This design was run with a modified .lib file in place of the original IHP SG13G2 PDK's. Gate delays, capacitances and power were changed (see the excerpt below), so these are not the results of the original IHP SG13G2. The PDK's .lef, .gds and wire RC files are unchanged.

File: config.mk
export PLATFORM = ihp-sg13g2
export DESIGN_NAME = board_io_irq
export DESIGN_NICKNAME = d
export VERILOG_FILES = /design/src/rtl/board_io_irq.sv
export SDC_FILE = /design/constraint.sdc
export NUM_CORES = 1
export LEC_CHECK = 0
export BUFFER_PORTS_ARGS = -buffer_cell sg13g2_buf_2
export CAP_MARGIN = 10
export CORE_UTILIZATION = 30
export CTS_CLUSTER_DIAMETER = 50
export DETAILED_ROUTE_END_ITERATION = 6
export LIB_FILES = /design/modified/sg13g2_stdcell_typ_1p20V_25C.lib
export SYNTH_ARGS = -nofsm -noshare
export SYNTH_HDL_FRONTEND = slang
export SYNTH_SLANG_ARGS = --single-unit
File: constraint.sdc
create_clock -name CLK -period 2.25 [get_ports CLK]
set_input_delay 0.675 -clock CLK [delete_from_list [all_inputs] [get_ports CLK]]
set_output_delay 0.675 -clock CLK [all_outputs]
set_load 0.005 [all_outputs]
File: src/rtl/board_io_irq.sv
// board_io_irq: memory-mapped board I/O with LEDs, 7-segment digits,
// synchronised switches, and buttons with press-event interrupts.
// The button debouncer is built only when BOARD_IO_IRQ_DEBOUNCE_EN is defined.
// Otherwise the stable button level is the synchronised input.
module board_io_irq #(
    parameter int N_LED        = 26,
    parameter int N_SW         = 18,
    parameter int N_BTN        = 4,
    parameter int N_HEX        = 8,
    parameter int DEBOUNCE_CYC = 65536
) (
    input  logic               CLK,
    input  logic               RESET_N,
    input  logic               WE,
    input  logic [3:0]         A,
    input  logic [31:0]        WD,
    output logic [31:0]        RD,
    output logic               INT,
    input  logic [N_BTN-1:0]   BTNS,
    input  logic [N_SW-1:0]    DIP_SW,
    output logic [N_LED-1:0]   LEDS,
    output logic [8*N_HEX-1:0] HEX
);

    logic [N_LED-1:0]   led_reg;
    logic [4*N_HEX-1:0] hex_val_reg;
    logic [N_HEX-1:0]   blank_reg;
    logic [N_HEX-1:0]   dp_reg;
    logic [N_SW-1:0]    sw_meta_reg;
    logic [N_SW-1:0]    sw_sync_reg;
    logic [N_BTN-1:0]   btn_meta_reg;
    logic [N_BTN-1:0]   btn_sync_reg;
    logic [N_BTN-1:0]   btn_stable;
    logic [N_BTN-1:0]   btn_prev_reg;
    logic [N_BTN-1:0]   pend_reg;
    logic [N_BTN-1:0]   pend_next;
    logic [N_BTN-1:0]   mask_reg;
    logic [N_BTN-1:0]   w1c;
    logic [N_BTN-1:0]   press;

    // Only the low bits of each write are stored; the rest are ignored.
    logic unused_wd;
    assign unused_wd = ^WD;

    // Bus-writable control registers. The blank mask resets to all digits dark.
    always_ff @(posedge CLK or negedge RESET_N) begin
        if (!RESET_N) begin
            led_reg     <= '0;
            hex_val_reg <= '0;
            blank_reg   <= '1;
            dp_reg      <= '0;
            mask_reg    <= '0;
        end else if (WE) begin
            case (A)
                4'd0: led_reg     <= WD[N_LED-1:0];
                4'd1: hex_val_reg <= WD[4*N_HEX-1:0];
                4'd2: begin
                    blank_reg <= WD[N_HEX-1:0];
                    dp_reg    <= WD[8+N_HEX-1:8];
                end
                4'd6: mask_reg    <= WD[N_BTN-1:0];
                default: ;
            endcase
        end
    end

    // Two-flop synchronisers. Buttons are inverted first so that 1 means pressed.
    always_ff @(posedge CLK or negedge RESET_N) begin
        if (!RESET_N) begin
            sw_meta_reg  <= '0;
            sw_sync_reg  <= '0;
            btn_meta_reg <= '0;
            btn_sync_reg <= '0;
        end else begin
            sw_meta_reg  <= DIP_SW;
            sw_sync_reg  <= sw_meta_reg;
            btn_meta_reg <= ~BTNS;
            btn_sync_reg <= btn_meta_reg;
        end
    end

`ifdef BOARD_IO_IRQ_DEBOUNCE_EN
    localparam int CNT_W = $clog2(DEBOUNCE_CYC + 1);

    for (genvar gi = 0; gi < N_BTN; gi++) begin : g_deb
        logic [CNT_W-1:0] cnt_reg;
        logic             stable_reg;

        // The stable level is accepted on the edge where the count would reach
        // DEBOUNCE_CYC. Any cycle where the input matches restarts the count.
        always_ff @(posedge CLK or negedge RESET_N) begin
            if (!RESET_N) begin
                cnt_reg    <= '0;
                stable_reg <= 1'b0;
            end else if (btn_sync_reg[gi] == stable_reg) begin
                cnt_reg <= '0;
            end else if (cnt_reg == CNT_W'(DEBOUNCE_CYC - 1)) begin
                stable_reg <= btn_sync_reg[gi];
                cnt_reg    <= '0;
            end else begin
                cnt_reg <= cnt_reg + CNT_W'(1);
            end
        end

        assign btn_stable[gi] = stable_reg;
    end
`else
    // DEBOUNCE_CYC has no effect when the debouncer is not built.
    localparam int unused_debounce_cyc = DEBOUNCE_CYC;
    assign btn_stable = btn_sync_reg;
`endif

    assign press = btn_stable & ~btn_prev_reg;
    assign w1c   = (WE && (A == 4'd5)) ? WD[N_BTN-1:0] : '0;
    // The set term is ORed last, so a press wins over a clear in the same cycle.
    assign pend_next = (pend_reg & ~w1c) | press;

    // Press-edge history and the pending latch.
    always_ff @(posedge CLK or negedge RESET_N) begin
        if (!RESET_N) begin
            btn_prev_reg <= '0;
            pend_reg     <= '0;
        end else begin
            btn_prev_reg <= btn_stable;
            pend_reg     <= pend_next;
        end
    end

    assign INT  = |(pend_reg & mask_reg);
    assign LEDS = led_reg;

    // Read mux: zero-extended registers; unmapped addresses read 0.
    always_comb begin
        RD = '0;
        case (A)
            4'd0: RD[N_LED-1:0]     = led_reg;
            4'd1: RD[4*N_HEX-1:0]   = hex_val_reg;
            4'd2: begin
                RD[N_HEX-1:0]       = blank_reg;
                RD[8+N_HEX-1:8]     = dp_reg;
            end
            4'd3: RD[N_SW-1:0]      = sw_sync_reg;
            4'd4: RD[N_BTN-1:0]     = btn_stable;
            4'd5: RD[N_BTN-1:0]     = pend_reg;
            4'd6: RD[N_BTN-1:0]     = mask_reg;
            default: ;
        endcase
    end

    // Active-low {g..a} glyphs for hexadecimal digits 0-F.
    function automatic logic [6:0] seg7(input logic [3:0] v);
        case (v)
            4'h0: seg7 = 7'h40;
            4'h1: seg7 = 7'h79;
            4'h2: seg7 = 7'h24;
            4'h3: seg7 = 7'h30;
            4'h4: seg7 = 7'h19;
            4'h5: seg7 = 7'h12;
            4'h6: seg7 = 7'h02;
            4'h7: seg7 = 7'h78;
            4'h8: seg7 = 7'h00;
            4'h9: seg7 = 7'h10;
            4'hA: seg7 = 7'h08;
            4'hB: seg7 = 7'h03;
            4'hC: seg7 = 7'h46;
            4'hD: seg7 = 7'h21;
            4'hE: seg7 = 7'h06;
            default: seg7 = 7'h0E;
        endcase
    endfunction

    // Per-digit decode. Blanking overrides both the glyph and the decimal point.
    for (genvar gi = 0; gi < N_HEX; gi++) begin : g_hex
        assign HEX[8*gi +: 8] = blank_reg[gi] ? 8'hFF
                              : {~dp_reg[gi], seg7(hex_val_reg[4*gi +: 4])};
    end

endmodule

File: ihp-sg13g2_excerpts/config.mk
# From ihp-sg13g2/config.mk (excerpt)
# A value set with ?= is a default, which the design's own settings replace.
export DONT_USE_CELLS += \
sg13g2_lgcp_1 \
sg13g2_sighold \
sg13g2_slgcp_1 \
sg13g2_dfrbp_2
export IO_PLACER_V ?= Metal2
export IO_PLACER_H ?= Metal3
export CORE_MARGIN ?= 17.5
export PLACE_DENSITY ?= 0.65
export MIN_ROUTING_LAYER    ?= Metal2
export MAX_ROUTING_LAYER    ?= Metal5
File: ihp-sg13g2_excerpts/tech.lef
# From ihp-sg13g2/lef/sg13g2_tech.lef (excerpt)
LAYER Metal1
  TYPE ROUTING ;
  DIRECTION HORIZONTAL ;
  PITCH 0.42 ;
  WIDTH 0.16 ;
END Metal1
LAYER Metal2
  TYPE ROUTING ;
  DIRECTION VERTICAL ;
  PITCH 0.48 ;
  WIDTH 0.20 ;
END Metal2
LAYER Metal3
  TYPE ROUTING ;
  DIRECTION HORIZONTAL ;
  PITCH 0.42 ;
  WIDTH 0.20 ;
END Metal3
LAYER Metal4
  TYPE ROUTING ;
  DIRECTION VERTICAL ;
  PITCH 0.48 ;
  WIDTH 0.20 ;
END Metal4
LAYER Metal5
  TYPE ROUTING ;
  DIRECTION HORIZONTAL ;
  PITCH 0.42 ;
  WIDTH 0.20 ;
END Metal5
# From ihp-sg13g2/lef/sg13g2_stdcell.lef (excerpt)
SITE CoreSite
  CLASS CORE ;
  SIZE 0.48 BY 3.78 ;
END CoreSite
File: ihp-sg13g2_excerpts/setRC.tcl
# From ihp-sg13g2/setRC.tcl (excerpt)
# Resistance in kohm and capacitance in pF, per um of wire. Final timing uses extracted values instead.
set_layer_rc -layer Metal2 -resistance 2.53519E-03 -capacitance 1.69121E-04
set_layer_rc -layer Metal3 -resistance 1.54329E-03 -capacitance 1.82832E-04
set_layer_rc -layer Metal4 -resistance 6.31424E-04 -capacitance 1.66454E-04
set_layer_rc -layer Metal5 -resistance 6.84051E-04 -capacitance 8.57431E-05
set_wire_rc -signal -resistance 2.07259E-03 -capacitance 1.73072E-04
set_wire_rc -clock -resistance 2.48603E-03 -capacitance 1.44812E-04
File: ihp-sg13g2_excerpts/modified/cells.lib
/* modified .lib: these are not the original PDK's values */
/* Excerpt of the modified library that the flow read. It holds, for a selection of cell families,
   the type with the most instances after synthesis of the first run. Some cells of the worst setup
   path after synthesis of the first run are included. Some of that path's arcs have their delay
   table, with only the index points near the path's slews and loads. Where several tables fit an
   arc's edges, the slowest sets its delay; tables that set no delay on this path are left out. The
   other tables are samples, cut to their first index points. Other cells, attributes and tables are
   omitted. */
/* /design/modified/sg13g2_stdcell_typ_1p20V_25C.lib (modified) */
library (sg13g2_stdcell_typ_1p20V_25C) {
  delay_model : table_lookup;
  capacitive_load_unit (1,pf);
  leakage_power_unit : "1pW";
  time_unit : "1ns";
  voltage_unit : "1V";
  nom_voltage : 1.2;
  power_lut_template (POWER_7x7ds1) {
    variable_1 : input_transition_time;
    variable_2 : total_output_net_capacitance;
  }
  lu_table_template (TIMING_DELAY_7x7ds1) {
    variable_1 : input_net_transition;
    variable_2 : total_output_net_capacitance;
  }
  power_lut_template (passive_POWER_7x1ds1) {
    variable_1 : input_transition_time;
  }
  cell (sg13g2_a21oi_1) {
    area : 9.072;
    cell_leakage_power : 92.7264;
    pin (Y) {
      direction : "output";
      function : "!((A1*A2)+B1)";
      timing () {
        related_pin : "A1";
        timing_sense : negative_unate;
        timing_type : combinational;
        cell_rise (TIMING_DELAY_7x7ds1) {
          index_1 ("0.0186, 0.0966");
          index_2 ("0.001, 0.0234, 0.039");
          values ( \
            "0.0492557, 0.187638, 0.282173", \
            "0.0762802, 0.22172, 0.3167" \
          );
        }
      }
    }
    pin (A1) {
      direction : "input";
      capacitance : 0.00204947;
    }
    pin (A2) {
      direction : "input";
      capacitance : 0.00207365;
    }
    pin (B1) {
      direction : "input";
      capacitance : 0.00195724;
    }
  }
  cell (sg13g2_and2_1) {
    area : 9.072;
    cell_leakage_power : 85.3182;
    pin (X) {
      direction : "output";
      function : "(A*B)";
      timing () {
        related_pin : "B";
        timing_sense : positive_unate;
        timing_type : combinational;
        cell_fall (TIMING_DELAY_7x7ds1) {
          index_1 ("0.0186, 0.0966, 0.174");
          index_2 ("0.001, 0.0234");
          values ( \
            "0.0516136, 0.0990906", \
            "0.0817874, 0.130214", \
            "0.101524, 0.151083" \
          );
        }
      }
    }
    pin (A) {
      direction : "input";
      capacitance : 0.00193235;
    }
    pin (B) {
      direction : "input";
      capacitance : 0.00192745;
    }
  }
  cell (sg13g2_buf_1) {
    area : 7.2576;
    cell_leakage_power : 66.1902;
    pin (X) {
      direction : "output";
      function : "A";
    }
    pin (A) {
      direction : "input";
      capacitance : 0.00162964;
    }
  }
  cell (sg13g2_buf_2) {
    area : 9.072;
    pin (X) {
      direction : "output";
      function : "A";
      timing () {
        related_pin : "A";
        timing_sense : positive_unate;
        timing_type : combinational;
        cell_rise (TIMING_DELAY_7x7ds1) {
          index_1 ("0.0186, 0.0966");
          index_2 ("0.001, 0.0468");
          values ( \
            "0.0476581, 0.107272", \
            "0.0794821, 0.140015" \
          );
        }
      }
    }
    pin (A) {
      direction : "input";
      capacitance : 0.00188587;
    }
  }
  cell (sg13g2_buf_4) {
    area : 14.5152;
    pin (X) {
      direction : "output";
      function : "A";
      timing () {
        related_pin : "A";
        timing_sense : positive_unate;
        timing_type : combinational;
        cell_rise (TIMING_DELAY_7x7ds1) {
          index_1 ("0.0186, 0.0966");
          index_2 ("0.001, 0.0936");
          values ( \
            "0.0602333, 0.124501", \
            "0.0956777, 0.160951" \
          );
        }
      }
    }
    pin (A) {
      direction : "input";
      capacitance : 0.00266555;
    }
  }
  cell (sg13g2_dfrbpq_1) {
    area : 48.9888;
    cell_leakage_power : 301.204;
    pin (Q) {
      direction : "output";
      function : "IQ";
      timing () {
        related_pin : "CLK";
        timing_sense : non_unate;
        timing_type : rising_edge;
        cell_rise (TIMING_DELAY_7x7ds1) {
          index_1 ("0.0186, 0.0966, 0.174");
          index_2 ("0.001, 0.0234");
          values ( \
            "0.137555, 0.194969", \
            "0.170617, 0.228538", \
            "0.193206, 0.25102" \
          );
        }
      }
    }
    pin (CLK) {
      direction : "input";
      capacitance : 0.00235423;
      internal_power () {
        rise_power (passive_POWER_7x1ds1) {
          index_1 ("0.0186, 0.0966");
          values ( \
            "0.0212099, 0.0204682" \
          );
        }
      }
    }
    pin (D) {
      direction : "input";
      capacitance : 0.00120668;
    }
    pin (RESET_B) {
      direction : "input";
      capacitance : 0.00432366;
    }
    ff (IQ,IQN) {
      clear : "RESET_B'";
      clocked_on : "CLK";
      next_state : "D";
    }
  }
  cell (sg13g2_inv_1) {
    area : 5.4432;
    cell_leakage_power : 27.0914;
    pin (Y) {
      direction : "output";
      function : "!(A)";
      timing () {
        related_pin : "A";
        timing_sense : negative_unate;
        timing_type : combinational;
        cell_rise (TIMING_DELAY_7x7ds1) {
          index_1 ("0.0186, 0.0966, 0.174");
          index_2 ("0.001, 0.0234");
          values ( \
            "0.0152179, 0.0628237", \
            "0.0294767, 0.0942605", \
            "0.0365999, 0.119162" \
          );
        }
      }
    }
    pin (A) {
      direction : "input";
      capacitance : 0.00192119;
    }
  }
  cell (sg13g2_mux2_1) {
    area : 18.144;
    cell_leakage_power : 140.413;
    pin (X) {
      direction : "output";
      function : "(!S*A0)+(S*A1)";
      internal_power () {
        related_pin : "S";
        rise_power (POWER_7x7ds1) {
          index_1 ("0.0186, 0.0966");
          index_2 ("0.001, 0.0234, 0.039");
          values ( \
            "0.0170643, 0.0177799, 0.0178316", \
            "0.0168926, 0.0175719, 0.0176816" \
          );
        }
      }
    }
    pin (A0) {
      direction : "input";
      capacitance : 0.00191858;
    }
    pin (A1) {
      direction : "input";
      capacitance : 0.00199038;
    }
    pin (S) {
      direction : "input";
      capacitance : 0.00348471;
    }
  }
  cell (sg13g2_mux4_1) {
    area : 38.1024;
    pin (X) {
      direction : "output";
      function : "(A0*(!S0*!S1))+(A1*(S0*!S1))+(A2*(!S0*S1))+(A3*(S0*S1))";
      timing () {
        related_pin : "S1";
        timing_sense : negative_unate;
        timing_type : combinational;
        when : "(A0 * !A2 * !S0)";
        cell_fall (TIMING_DELAY_7x7ds1) {
          index_1 ("0.0186, 0.0966");
          index_2 ("0.001, 0.0234, 0.039");
          values ( \
            "0.064542, 0.112635, 0.136293", \
            "0.085056, 0.132395, 0.156131" \
          );
        }
      }
    }
    pin (A0) {
      direction : "input";
      capacitance : 0.00191986;
    }
    pin (A1) {
      direction : "input";
      capacitance : 0.00190422;
    }
    pin (A2) {
      direction : "input";
      capacitance : 0.00191892;
    }
    pin (A3) {
      direction : "input";
      capacitance : 0.00196154;
    }
    pin (S0) {
      direction : "input";
      capacitance : 0.00569166;
    }
    pin (S1) {
      direction : "input";
      capacitance : 0.00346245;
    }
  }
  cell (sg13g2_nand2_1) {
    area : 7.2576;
    cell_leakage_power : 65.8089;
    pin (Y) {
      direction : "output";
      function : "!(A*B)";
      timing () {
        related_pin : "A";
        timing_sense : negative_unate;
        timing_type : combinational;
        cell_rise (TIMING_DELAY_7x7ds1) {
          index_1 ("0.0186, 0.0966");
          index_2 ("0.001, 0.0234, 0.039");
          values ( \
            "0.0233995, 0.0894661, 0.133999", \
            "0.0450168, 0.133398, 0.17952" \
          );
        }
      }
    }
    pin (A) {
      direction : "input";
      capacitance : 0.00225103;
    }
    pin (B) {
      direction : "input";
      capacitance : 0.00232293;
    }
  }
  cell (sg13g2_nor2_1) {
    area : 7.2576;
    cell_leakage_power : 46.4372;
    pin (Y) {
      direction : "output";
      function : "!(A+B)";
      timing () {
        related_pin : "A";
        timing_sense : negative_unate;
        timing_type : combinational;
        cell_rise (TIMING_DELAY_7x7ds1) {
          index_1 ("0.0186, 0.0966");
          index_2 ("0.001, 0.0234");
          values ( \
            "0.0310414, 0.127959", \
            "0.0485518, 0.15099" \
          );
        }
      }
    }
    pin (A) {
      direction : "input";
      capacitance : 0.00258458;
    }
    pin (B) {
      direction : "input";
      capacitance : 0.0024812;
    }
  }
  cell (sg13g2_o21ai_1) {
    area : 9.072;
    cell_leakage_power : 100.046;
    pin (Y) {
      direction : "output";
      function : "!((A1+A2)*B1)";
      timing () {
        related_pin : "A1";
        timing_sense : negative_unate;
        timing_type : combinational;
        cell_rise (TIMING_DELAY_7x7ds1) {
          index_1 ("0.0186, 0.0966");
          index_2 ("0.001, 0.0234");
          values ( \
            "0.051468, 0.172193", \
            "0.0734182, 0.197145" \
          );
        }
      }
      internal_power () {
        related_pin : "B1";
        rise_power (POWER_7x7ds1) {
          index_1 ("0.0186, 0.0966");
          index_2 ("0.001, 0.0234");
          values ( \
            "0.00245112, 0.00319442", \
            "0.00222914, 0.00285281" \
          );
        }
      }
    }
    pin (A1) {
      direction : "input";
      capacitance : 0.00276467;
    }
    pin (A2) {
      direction : "input";
      capacitance : 0.00273929;
    }
    pin (B1) {
      direction : "input";
      capacitance : 0.0026319;
    }
  }
  cell (sg13g2_or2_1) {
    area : 9.072;
    cell_leakage_power : 86.1713;
    pin (X) {
      direction : "output";
      function : "(A+B)";
      timing () {
        related_pin : "A";
        timing_sense : positive_unate;
        timing_type : combinational;
        cell_rise (TIMING_DELAY_7x7ds1) {
          index_1 ("0.0186, 0.0966, 0.174");
          index_2 ("0.001, 0.0234, 0.039");
          values ( \
            "0.055803, 0.121118, 0.164116", \
            "0.0925951, 0.158428, 0.201479", \
            "0.116322, 0.183015, 0.226026" \
          );
        }
      }
    }
    pin (A) {
      direction : "input";
      capacitance : 0.00244406;
    }
    pin (B) {
      direction : "input";
      capacitance : 0.00227415;
    }
  }
  cell (sg13g2_xor2_1) {
    area : 14.5152;
    cell_leakage_power : 101.649;
    pin (X) {
      direction : "output";
      function : "(A^B)";
      timing () {
        related_pin : "A";
        timing_sense : non_unate;
        timing_type : combinational;
        cell_rise (TIMING_DELAY_7x7ds1) {
          index_1 ("0.0186, 0.0966, 0.174");
          index_2 ("0.001, 0.0234");
          values ( \
            "0.0575517, 0.186854", \
            "0.0855928, 0.219292", \
            "0.102753, 0.246597" \
          );
        }
      }
    }
    pin (A) {
      direction : "input";
      capacitance : 0.00407914;
    }
    pin (B) {
      direction : "input";
      capacitance : 0.00364628;
    }
  }
}
(results with the modified .lib)
; Word level (Yosys, flattened, before mapping)
; Memories as Yosys holds them, arrays and structs flattened.
; Cells that the tools add are included.
[classes]
n_eq_ne = 6
n_mux = 14
n_reduce_logical = 7
bitwise = 15
[ops]
columns = cell, n
row1 = $mux W8, 8
row2 = $pmux W12 S4, 1
row3 = $pmux W4 S7, 1
row4 = $pmux W8 S2, 1
row5 = $and A4 B4 Y4, 3
row6 = $eq A4 B3 Y1 const B, 3
row7 = $not A4 Y4, 3
row8 = $eq A4 B2 Y1 const B, 2
row9 = $not A1 Y1, 8
row10 = $reduce_and A2 Y1, 4
row11 = $mux W6, 1
row12 = $pmux W2 S3, 1
row13 = $eq A4 B1 Y1 const B, 1
row14 = $logic_not A4 Y1, 1
row15 = $mux W4, 1
row16 = $or A4 B4 Y4, 1
row17 = $reduce_or A4 Y1, 1
row18 = $logic_and A1 B1 Y1, 1
[word_totals]
elab_cells = 61
mem_count = 8
ff_bits = 130
output_inout_bits = 123
mem_bits_ro = 896
inputBits = 61
[mem_list]
columns = name, words, width, read_ports, rd_ports_with_merged_regs, wr, line
row1 = (name not given), 16, 7, 1, 0, 0, 152  ; case (v)
row2 = (name not given), 16, 7, 1, 0, 0, 152
row3 = (name not given), 16, 7, 1, 0, 0, 152
row4 = (name not given), 16, 7, 1, 0, 0, 152
row5 = (name not given), 16, 7, 1, 0, 0, 152
row6 = (name not given), 16, 7, 1, 0, 0, 152
row7 = +2 memories, -, -, -, -, -, -

; Depth between registers and ports, before layout
; Gate-level depths: netlist of the first run.
[logic_depth]
word_depth = 6
ltp_mapped = 7
ltp_nobuf = 4

; Least setup slack after synthesis of the first run
; OpenSTA, ideal clock, no wires.
[synth_path]
path_type = input port to output port
from = input A[1]
to = output RD[10]
setup_slack_ns = 0.492
required_time_ns = 1.575
n_path_buf = 3
t_arrival_ns = 1.083
cell_stages = 5
cell_sequence = buf_4 -> buf_2 -> buf_2 -> mux4_1 -> and2_1
[synth_via]
elab_chain_len = 2
elab_cells_between_ends = 5
classes_between = eq/ne: 3 / mux: 1 / reduce/logical: 1
[synth_lines]
columns = item, line
row1 = start: declaration, 15  ; input logic [3:0] A,
row2 = $eq A4 B2 Y1 (tied with other cells), 135  ; case (A)
row3 = $pmux W12 S4 (*), 135
row4 = end: declaration, 17  ; output logic [31:0] RD,
; Every way passes the cells marked *; elsewhere a longest branch is shown, timed or not.

; Worst setup path in the final report of the first run
[layout_path]
from = input A[0]
to = output RD[1]
[layout_via]
elab_chain_len = 2
elab_cells_between_ends = 8
classes_between = eq/ne: 6 / mux: 1 / reduce/logical: 1
[layout_lines]
columns = item, line
row1 = $eq A4 B3 Y1 (tied with other cells), 135
row2 = $pmux W4 S7 (*), 135
; Marked as above.

; Cells and area after synthesis of the first run, for the excerpt's cell types
[synth_cell_usage]
columns = cell, n, total_area_um2
row1 = dfrbpq_1, 130, 6368.5
row2 = o21ai_1, 99, 898.1
row3 = mux2_1, 74, 1342.7
row4 = nand2_1, 51, 370.1
row5 = and2_1, 45, 408.2
row6 = buf_1, 45, 326.6
row7 = a21oi_1, 32, 290.3
row8 = inv_1, 30, 163.3
row9 = nor2_1, 29, 210.5
row10 = buf_2, 19, 172.4
row11 = mux4_1, 12, 457.2
row12 = buf_4, 8, 116.1
row13 = xor2_1, 5, 72.6
row14 = or2_1, 5, 45.4
row15 = other types (18), 163, 1774.1
row16 = all cells, 747, 13016.1

; Cell delays on the worst setup path before layout of the first run
; OpenSTA, ideal clock, no wires.
[synth_path_start]
path_type = input port to output port
input_arrival_ns = 0.6750
[synth_arcs]
columns = cell, arc, edge_in_out, input_slew_ns, output_load_pF, arc_delay_ns, out_arrival_ns
row1 = buf_4, A -> X, rise -> rise, 0.0000, 0.0160, 0.0622, 0.7372
row2 = buf_2, A -> X, rise -> rise, 0.0278, 0.0339, 0.0942, 0.8314
row3 = buf_2, A -> X, rise -> rise, 0.0672, 0.0344, 0.1113, 0.9427
row4 = mux4_1, S1 -> X, rise -> fall, 0.0686, 0.0019, 0.0796, 1.0223
row5 = and2_1, B -> X, fall -> fall, 0.0215, 0.0050, 0.0612, 1.0835
[synth_capture]
t_arrival_ns = 1.0835
required_time_ns = 1.5750
setup_slack_ns = 0.4915

(results with the modified .lib)
==> results of run 1 <==
## synth_stat cells, drive strengths merged (5+ instances only)
library cell	n	share of area (%)
a21o	14	1.4
a21oi	32	2.2
a22oi	11	0.92
and2	45	3.1
buf	78	6.3
dfrbpq	130	49
inv	30	1.3
mux2	74	10
mux4	12	3.5
nand2	52	2.9
nand2b	29	2.0
nand3	46	3.2
nand3b	5	0.49
nor2	31	1.8
nor2b	27	2.0
nor3	13	0.91
o21ai	99	6.9
or2	5	0.35
xor2	5	0.56
## per-stage QoR
step / hold WS [ns] / instances
after floorplan: 0.1604 / 747
after CTS: 0.1639 / 1001
after global routing: 0.1639 / 1001
after global placement: 0.1609 / 950
after detailed placement: 0.1610 / 950
final: 0.1652 / 1001
## kinds of logic after synthesis
| logic type | count (synthesis) |
|---|---|
| xor+xnor | 7 |
| buf+inv | 108 |
| simple gates | 258 |
| compound gates | 158 |
| mux | 86 |
| flops | 130 |
## worst max-delay path, stage by stage
cell,delay (ns)
buf_2,0.09
buf_1,0.17
nand2_1,0.09
o21ai_1,0.05
a22oi_1,0.10
o21ai_1,0.05
buf_2,0.08
## per-layer routing
layer	vias up	part of all wire [%]
Metal1	3177	-
Metal2	2820	53
Metal3	54	45
Metal4	2	1.3
Metal5	-	0
## cell type report
cell class              instances  area [sq um]  area share [%]
clock buffers                  51          1533           9.513
inverters                      30         163.3           1.013
multi-input cells             509          5663           35.13
flip-flops and latches        130          6369           39.51
repair buffers                281          2390           14.83
## layout by cell type, fill, tap and decap left out, types with 11 or more instances in the layout
| cell | instances |
|---|---|
| mux2_1 | 74 |
| o21ai_1 | 99 |
| a21oi_1 | 32 |
| nand3_1 | 46 |
| a22oi_1 | 11 |
| nand2b_1 | 29 |
| buf_8 | 33 |
| buf_2 | 193 |
| and2_1 | 45 |
| dfrbpq_1 | 130 |
| nor2_1 | 29 |
| buf_1 | 88 |
| nor2b_1 | 24 |
| nand2_1 | 51 |
| inv_1 | 30 |
| nor3_1 | 13 |
| mux4_1 | 12 |
| a21o_1 | 14 |
| buf_16 | 16 |
## final timing paths
check	end	slack, ns	cells past startpoint
min in group asynchronous	sw_meta_reg[9]	0.64	1
setup / recovery	RD[1]	0.25	7
setup reg to reg	hex_val_reg[6]	1.66	3
hold / removal	sw_sync_reg[10]	0.17	0
hold reg to reg	sw_sync_reg[10]	0.17	0
max in group asynchronous	LEDS[19]	1.05	4
## report_power, final
group / total, mW / switching (mW) / internal (mW)
clock: 3.10 / 0.722 / 2.38
combinational: 1.81 / 0.697 / 1.11
sequential: 7.00 / 0.199 / 6.80
==> flow_summary_export.csv, run 1 <==
group,metric,value,unit
run_status,status,"complete, but fails checks",
run_status,failed_checks,"fanout limit",
placed_design,place_area,14580,sq um
floorplan,core,42420,sq um
drt,wl_metal4,421,um
grt,grt_start_max_net_pins,17,
yosys,synth_mux_area_share,13.83,%
critical_path,cp.arrival,1.32,ns
critical_path,cp-end-kind,"primary output",
timing,hold_viol,0,
timing,fin_ws,0.2528,ns
yosys,syn_avg_cell_area,17.43,sq um
critical_path,crit_required,1.57,ns
yosys,synthFlopType,"dfrbpq_1",
clock_tree,cts-root-buf,"buf_8",
grt,grt_util_metal4,0,%
floorplan,die_w,243.3,um
yosys,seq_area_frac_synth,48.93,%
yosys,yosys_warnings,1,
power_and_ir_drop,p_leak,1286,nW
grt,grt_pass1_wl,46760,um
timing,fin_skew,0.003780,ns
yosys,netlist_area,13020,sq um
cells_and_area,largest_reg_flops,32,
clock_tree,clock_path_buffers,3,
floorplan,die_area,59190,sq um
timing,relSlewSlack,81.96,%
yosys,syn_inst,747,
placed_design,pre_cts_slack,0.2068,ns
clock_tree,clk_pin_slew_worst_paths,0.02,ns
yosys,synth_comb_area_leader,"simple AND/OR/NAND/NOR gates",
grt,grtUsagemetal3,11.31,%
timing,final.period_utilization,88.77,%
cells_and_area,final_net_count,1062,
floorplan,start_util,30.68,%
critical_path,startpoint_type,"primary input",
timing,final-max-slew-violation-count,0,
critical_path,worst-setup-path-type,"primary input to primary output",
grt,grt_pass1_vias,6429,
hold_path,hold_class,"register to register",
power_and_ir_drop,finalPower,11.91,mW
drt,drcViolationCount,0,
timing,tightestPinTransition,0.4524,ns
placed_design,post-dp-hpwl,24910,um
drt,drtAntennaViolNets,0,
floorplan,pin_count,184,
placed_design,io_buffers,183,
grt,antenna_found_initial,0,
hold_path,min-delay-start,"sw_meta_reg[10]",
yosys,synth_nets,808,
drt,wire_per_inst,31.17,um
cells_and_area,fin_util,37.99,%
yosys,synth-simple-area-share,17.26,%
floorplan,row_count,54,
flow_run,drv_cap,0,
cells_and_area,drive_above_1_share,24.98,%
yosys,ys_ff_latch,130,
drt,routed_wl,31200,um
drt,via_per_inst,6.047,
timing,fin_setup_tns,0,ns
floorplan,fp.dieH,243.3,um
power_and_ir_drop,power_density,738.7,nW/um^2
drt,route.metal3.wl,14130,um
cells_and_area,n_fill_cell,2666,
timing,drv_fanout,1,
power_and_ir_drop,vdd_ir_drop_max,0.01069,V
grt,grt-ovfl-total,0,
critical_path,r2r-start,"hex_val_reg[6]",
timing,finalSetupViolCount,0,
timing,grt_setup_unrepaired,"no",
drt,vias,6053,
yosys,synthXorXnorAreaFrac,0.7806,%
clock_tree,cts_made_buffers,49,
clock_tree,post_cts.repair.setup_buffers,0,
drt,wl_metal2,16650,um
floorplan,taps,0,
timing,period_minus_slack,1.997,ns
cells_and_area,layout-area-overhead-vs-synth,23.82,%
placed_design,gp_congestion,0.5387,
critical_path,critPathMaxFanout,8,
cells_and_area,antenna_cells,0,
yosys,synth_cell_types,32,
drt,drt_pass1_iterations,4,
cells_and_area,final_area,16120,sq um
clock_tree,clkSinkCount,130,
yosys,synth_compound_area_share,11.64,%
timing,max_freq,500.7,MHz
clock_tree,insertion_delay,0.26,ns
clock_tree,cts_resized,0,
clock_tree,h-tree-depth,5,
critical_path,startpoint,"A[0]",
grt,grt_usage,6.949,%
clock_tree,tritoncts,"built",
clock_tree,holdBufCountCts,0,
drt,drtIter0Drc,316,
grt,metal2_usage,17.02,%
grt,busiest_layer,"Metal2",
(Power assumes the default switching activity.)
==> run 2: changes to the inputs <==
--- a/config.mk
+++ b/config.mk
@@ -6,4 +6,5 @@
 export NUM_CORES = 1
 export LEC_CHECK = 0
+export ABC_AREA = 1
 export BUFFER_PORTS_ARGS = -buffer_cell sg13g2_buf_2
 export CAP_MARGIN = 10
@@ -12,4 +13,5 @@
 export DETAILED_ROUTE_END_ITERATION = 6
 export LIB_FILES = /design/modified/sg13g2_stdcell_typ_1p20V_25C.lib
+export SLEW_MARGIN = 5
 export SYNTH_ARGS = -nofsm -noshare
 export SYNTH_HDL_FRONTEND = slang
==> constraint.sdc (replaced) <==
create_clock -name CLK -period 2.25 [get_ports CLK]
set_input_delay 0.45 -clock CLK [delete_from_list [all_inputs] [get_ports CLK]]
set_output_delay 0.45 -clock CLK [all_outputs]
set_load 0.005 [all_outputs]
(results with the modified .lib)
==> run 2 against run 1 <==
The run still ends with fanout limit unresolved. Hold slack about the same. Cell area decreased by 3.9%. Wire length decreased by 3.4%. Die area decreased by 2.7%. Cell count increased by 10%.
==> flow_summary_export.csv, run 2 <==
group,metric,value,unit
yosys,synth_top_area_cell,"dfrbpq_1",
timing,finalSetupViolCount,0,
critical_path,timing.critical_path.buf_inv,4,
timing,grt_setup_unrepaired,"no",
cells_and_area,final_net_count,1164,
power_and_ir_drop,p_leak,1234,nW
placed_design,gp_congestion,0.5405,
timing,fin_setup_tns,0,ns
grt,grt_usage,7.018,%
drt,wire_per_inst,27.32,um
timing,hold_viol,0,
critical_path,worst-setup-path-type,"primary input to primary output",
critical_path,cp.arrival,1.30,ns
hold_path,hold_class,"register to register",
floorplan,core,40970,sq um
clock_tree,holdBufCountCts,0,
yosys,syn_inst,871,
critical_path,cp_slowest_cell,"nand2_1",
yosys,synthTopCellsByCount,"nor2_1, a21oi_1, dfrbpq_1",
critical_path,cp-end-kind,"primary output",
drt,drt_pass1_iterations,4,
grt,grt_start_max_net_pins,17,
yosys,yosys_warnings,1,
placed_design,io_buffers,183,
clock_tree,cts_made_buffers,49,
critical_path,critPathTopFamily,"simple AND/OR/NAND/NOR gates",
timing,fin_skew,0.005020,ns
power_and_ir_drop,finalPower,11.68,mW
run_status,failed_checks,"fanout limit",
yosys,synthFlopType,"dfrbpq_1",
yosys,synth_most_common_cell,"nor2_1",
cells_and_area,largest_reg_flops,32,
yosys,ys_ff_latch,130,
drt,routed_wl,30140,um
drt,via_per_inst,5.654,
timing,tightestPinTransition,0.3125,ns
clock_tree,insertion_delay,0.27,ns
drt,vias,6236,
yosys,synth.top_cell.area_share,50.53,%
power_and_ir_drop,p_sw,1.664,mW
timing,relSlewSlack,87.54,%
timing,final.period_utilization,77.63,%
cells_and_area,final_area,15490,sq um
power_and_ir_drop,power_frac_seq,59.9,%
floorplan,die_w,240.0,um
floorplan,start_util,30.77,%
placed_design,place_area,13960,sq um
timing,drv_fanout,1,
clock_tree,tritoncts,"built",
power_and_ir_drop,netSwitchingFraction,14.24,%
cells_and_area,fin_util,37.81,%
timing,whs,0.1653,ns
floorplan,die_area,57590,sq um
power_and_ir_drop,vdd_ir_drop_max,0.006490,V
grt,grt_pass1_wl,46020,um
yosys,synthTopCellsByArea,"dfrbpq_1, a21oi_1, nor2_1, inv_1, o21ai_1",
drt,drtAntennaViolNets,0,
floorplan,pin_count,184,
timing,period_minus_slack,1.747,ns
clock_tree,cts_resized,0,
grt,grt_pass1_vias,6529,
clock_tree,clkSinkCount,130,
critical_path,critPathMaxFanout,7,
flow_run,drv_cap,0,
yosys,synth_nets,932,
floorplan,taps,0,
cells_and_area,layout-area-overhead-vs-synth,22.89,%
clock_tree,cts-root-buf,"buf_8",
yosys,synth_cell_types,22,
placed_design,post-dp-hpwl,24240,um
clock_tree,h-tree-depth,5,
critical_path,critPathMaxStageDelay,0.27,ns
floorplan,row_count,53,
drt,drcViolationCount,0,
power_and_ir_drop,p_int,10.02,mW
yosys,syn_avg_cell_area,14.47,sq um
timing,max_freq,572.5,MHz
critical_path,worstPathCellList,"buf_2 -> nor2_1 -> nand2_1 -> buf_1 -> buf_1 -> nor2b_1 -> a21oi_1 -> nand2_1 -> buf_2",
critical_path,startpoint_type,"primary input",
run_status,status,"complete, but fails checks",
power_and_ir_drop,power_density,754.3,nW/um^2
critical_path,crit_required,1.80,ns
cells_and_area,drive_above_1_share,23.39,%
clock_tree,post_cts.repair.setup_buffers,0,
cells_and_area,mostFrequentLayoutCell,"buf_2",
grt,antenna_found_initial,0,
timing,final-max-slew-violation-count,0,
cells_and_area,layout_common_cells,"buf_2, nor2_1, a21oi_1, dfrbpq_1, inv_1",
grt,grt-ovfl-total,0,
drt,drtIter0Drc,323,
yosys,netlist_area,12600,sq um
yosys,seq_area_frac_synth,50.53,%
power_and_ir_drop,pwr-share-clk,26.6,%
power_and_ir_drop,p_comb_share,13.5,%
clock_tree,clock_path_buffers,3,
floorplan,fp.dieH,240.0,um
clock_tree,clk_pin_slew_worst_paths,0.02,ns
cells_and_area,antenna_cells,0,
==> run 2: cell count changes in the layout (fill, tap and decap cells not counted), sizes merged, moves of 13 or more <==
cell / before / now
buf: 332 / 297
nor2b: 27 / 40
nor2: 31 / 166
nand3: 46 / 8
and2: 45 / 0
nand2: 52 / 66
a21oi: 32 / 148
o21ai: 99 / 65
mux2: 74 / 6
a21o: 14 / 0
nor3: 13 / 27
inv: 30 / 120
==> run 2: per-stage QoR <==
stage | worst slack, ns | cells
5_1_grt | 0.3885 | 1103
6_report | 0.5033 | 1103
2_1_floorplan | 0.9766 | 871
3_5_place_dp | 0.4881 | 1052
4_1_cts | 0.4843 | 1103
3_3_place_gp | 0.5034 | 1052
==> run 2: layout make-up <==
| cell class | instances | area (sq um) |
|---|---|---|
| flip-flops and latches | 130 | 6369 |
| fillers | 2631 | 25480 |
| clock buffers | 51 | 1533 |
| inverters | 120 | 653.2 |
| repair buffers | 246 | 2119 |
| multi-input cells | 556 | 4815 |
==> run 2: worst paths after layout <==
check | start | end | cells after the start | slack, ns
setup / recovery | A[0] | RD[14] | 9 | 0.50
hold / removal | sw_meta_reg[14] | sw_sync_reg[14] | 0 | 0.17
setup reg to reg | hex_val_reg[16] | hex_val_reg[16] | 3 | 1.74
hold reg to reg | sw_meta_reg[14] | sw_sync_reg[14] | 0 | 0.17
max in group asynchronous | RESET_N | hex_val_reg[4] | 4 | 1.31
min in group asynchronous | RESET_N | sw_sync_reg[10] | 1 | 0.39
==> run 2: power groups by stage <==
stage,clock network (mW),registers (mW),logic [mW]
2_1_floorplan,0,6.85,1.05
6_report,3.11,6.99,1.58
5_1_grt,3.26,7.05,1.77
3_3_place_gp,0,7.03,1.57
4_1_cts,3.13,7.00,1.60
3_5_place_dp,0,7.03,1.59
==> run 2: kinds of logic after synthesis <==
family / synth area share [%]
simple gates: 21.23
buf+inv: 11.27
flops: 50.53
compound gates: 16.11
mux: 0.8637
==> run 2: per-layer routing <==
| layer | global-route usage [%] | up-vias | wire length, um |
|---|---|---|---|
| Metal5 | 0 | - | 13 |
| Metal4 | 0.1896 | 2 | 504 |
| Metal3 | 11.52 | 78 | 14110 |
| Metal2 | 16.92 | 2833 | 15510 |
| Metal1 | - | 3323 | - |
==> run 2: worst reg2reg max path: cells and delay by family, from the launching register on <==
kind / cells / stage delay (ns)
flip-flops: 1 / 0.18
buffers and inverters: 1 / 0.12
AO/OA/AOI/OAI: 1 / 0.06
AND/OR/NAND/NOR: 1 / 0.04
==> run 3: changes to the inputs <==
clock period = 1.5 ns   (was 2.25 ns; I/O delays follow)
(results with the modified .lib)
==> run 3 against run 2 <==
Non-clock buffer count grew 4. The flow still finishes with violations (fanout limit). Sequential power grew 50%. Largest power group unchanged. Clock-buffer cell count is the same. Sequential cell count is the same. Via count grew 0.53%.
==> flow_summary_export.csv, run 3 (synthesis results as in run 2) <==
group,metric,value,unit
floorplan,fp.dieH,240.0,um
drt,route.metal3.wl,14260,um
timing,max_freq,740.0,MHz
timing,final.period_utilization,90.09,%
drt,drtAntennaViolNets,0,
timing,relSlewSlack,89.99,%
hold_path,hold_class,"primary input to register",
cells_and_area,antenna_cells,0,
power_and_ir_drop,vdd_ir_drop_max,0.009880,V
timing,fin_ws,0.1486,ns
critical_path,cp-end-kind,"primary output",
clock_tree,insertion_delay,0.26,ns
grt,grt_usage,7.112,%
drt,drtIter0Drc,407,
timing,fin_skew,0.001573,ns
clock_tree,cts_made_buffers,49,
power_and_ir_drop,power_density,1127,nW/um^2
timing,period_minus_slack,1.351,ns
drt,wl_metal4,664,um
timing,finalSetupViolCount,0,
grt,grt_pass1_vias,6524,
drt,drcViolationCount,0,
timing,grt_setup_unrepaired,"no",
drt,via_per_inst,5.663,
clock_tree,cts-root-buf,"buf_8",
timing,final-max-slew-violation-count,0,
clock_tree,clock_path_buffers,3,
critical_path,startpoint,"A[0]",
drt,wl_metal2,15400,um
timing,fin_setup_tns,0,ns
run_status,failed_checks,"fanout limit",
cells_and_area,mostFrequentLayoutCell,"buf_2",
cells_and_area,drive_above_1_share,24.12,%
timing,drv_fanout,1,
grt,grt_start_max_net_pins,17,
clock_tree,post_cts.repair.setup_buffers,0,
hold_path,min_path_cells,1,
drt,wire_per_inst,27.39,um
floorplan,start_util,30.77,%
floorplan,die_w,240.0,um
grt,grt-ovfl-total,0,
critical_path,crit_required,1.20,ns
cells_and_area,fin_util,37.92,%
power_and_ir_drop,p_leak,1225,nW
cells_and_area,layout_common_cells,"buf_2, nor2_1, a21oi_1, dfrbpq_1, inv_1",
critical_path,timing.rr.end,"hex_val_reg[16]",
drt,vias,6269,
floorplan,die_area,57590,sq um
hold_path,min-delay-start,"DIP_SW[8]",
grt,antenna_found_initial,0,
placed_design,gp_congestion,0.5460,
hold_path,min_to,"sw_meta_reg[8]",
critical_path,critPathMaxFanout,8,
critical_path,cp.arrival,1.05,ns
critical_path,reg2reg_depth,3,
clock_tree,h-tree-depth,5,
placed_design,post-dp-hpwl,24370,um
floorplan,row_count,53,
placed_design,pre_cts_slack,0.05996,ns
cells_and_area,final_net_count,1168,
drt,drt_pass1_iterations,4,
timing,whs,0.1096,ns
critical_path,r2r-start,"hex_val_reg[16]",
placed_design,io_buffers,183,
cells_and_area,layout-area-overhead-vs-synth,23.25,%
timing,hold_viol,0,
run_status,status,"complete, but fails checks",
timing,tightestPinTransition,0.2511,ns
critical_path,startpoint_type,"primary input",
floorplan,core,40970,sq um
clock_tree,clk_pin_slew_worst_paths,0.02,ns
floorplan,pin_count,184,
clock_tree,clkSinkCount,130,
cells_and_area,largest_reg_flops,32,
clock_tree,tritoncts,"built",
flow_run,drv_cap,0,
critical_path,timing.reg2reg.setup_slack,0.97,ns
drt,routed_wl,30320,um
floorplan,taps,0,
critical_path,worst-setup-path-type,"primary input to primary output",
grt,grt_pass1_wl,46450,um
## run 3: layout make-up
type | instances | area [sq um]
clock buffer | 51 | 1533
inverter | 120 | 653.2
timing repair buffer | 250 | 2165
sequential | 130 | 6369
fill | 2691 | 25430
multi-input combinational | 556 | 4815
## run 3: worst max-delay path by stage
stage	endpoint	slack, ns	depth (start not counted)
3_3_place_gp	RD[19]	0.10	9
5_1_grt	RD[10]	0.04	7
2_1_floorplan	RD[1]	0.53	7
6_report	RD[25]	0.15	9
4_1_cts	RD[23]	0.06	9
3_5_place_dp	RD[23]	0.06	9
## run 3: repair_timing
item                       4_1_cts  5_1_grt
gates resized for setup          0        1
setup endpoints to repair        0        8
hold buffers                     0        0
## run 3: where the power goes
| group | internal, mW | switching [mW] | total (mW) |
|---|---|---|---|
| logic | 1.32 | 1.06 | 2.38 |
| registers | 10.1 | 0.354 | 10.5 |
| clock network | 3.57 | 1.07 | 4.64 |
## run 3: worst max-delay path: stages
cell	delay [ns]
buf_2	0.06
inv_1	0.03
nor2_2	0.05
nand2_2	0.13
inv_1	0.16
buf_2	0.15
a21oi_1	0.09
inv_1	0.03
buf_2	0.06
## run 3: metrics by stage
step                      instances  cell area [sq um]  power [mW]
after floorplan                 871              12600       11.85
after global placement         1056              14000       12.90
after detailed placement       1056              14000       12.95
after CTS                      1107              15530       17.62
after global routing           1107              15530       18.12
final                          1107              15530       17.51
## run 3: metal layers
metal	vias up	part of all wire [%]	track usage, %
Metal5	-	0	0
Metal4	0	2.2	0
Metal3	94	47	11.71
Metal2	2841	51	17.29
Metal1	3334	-	-
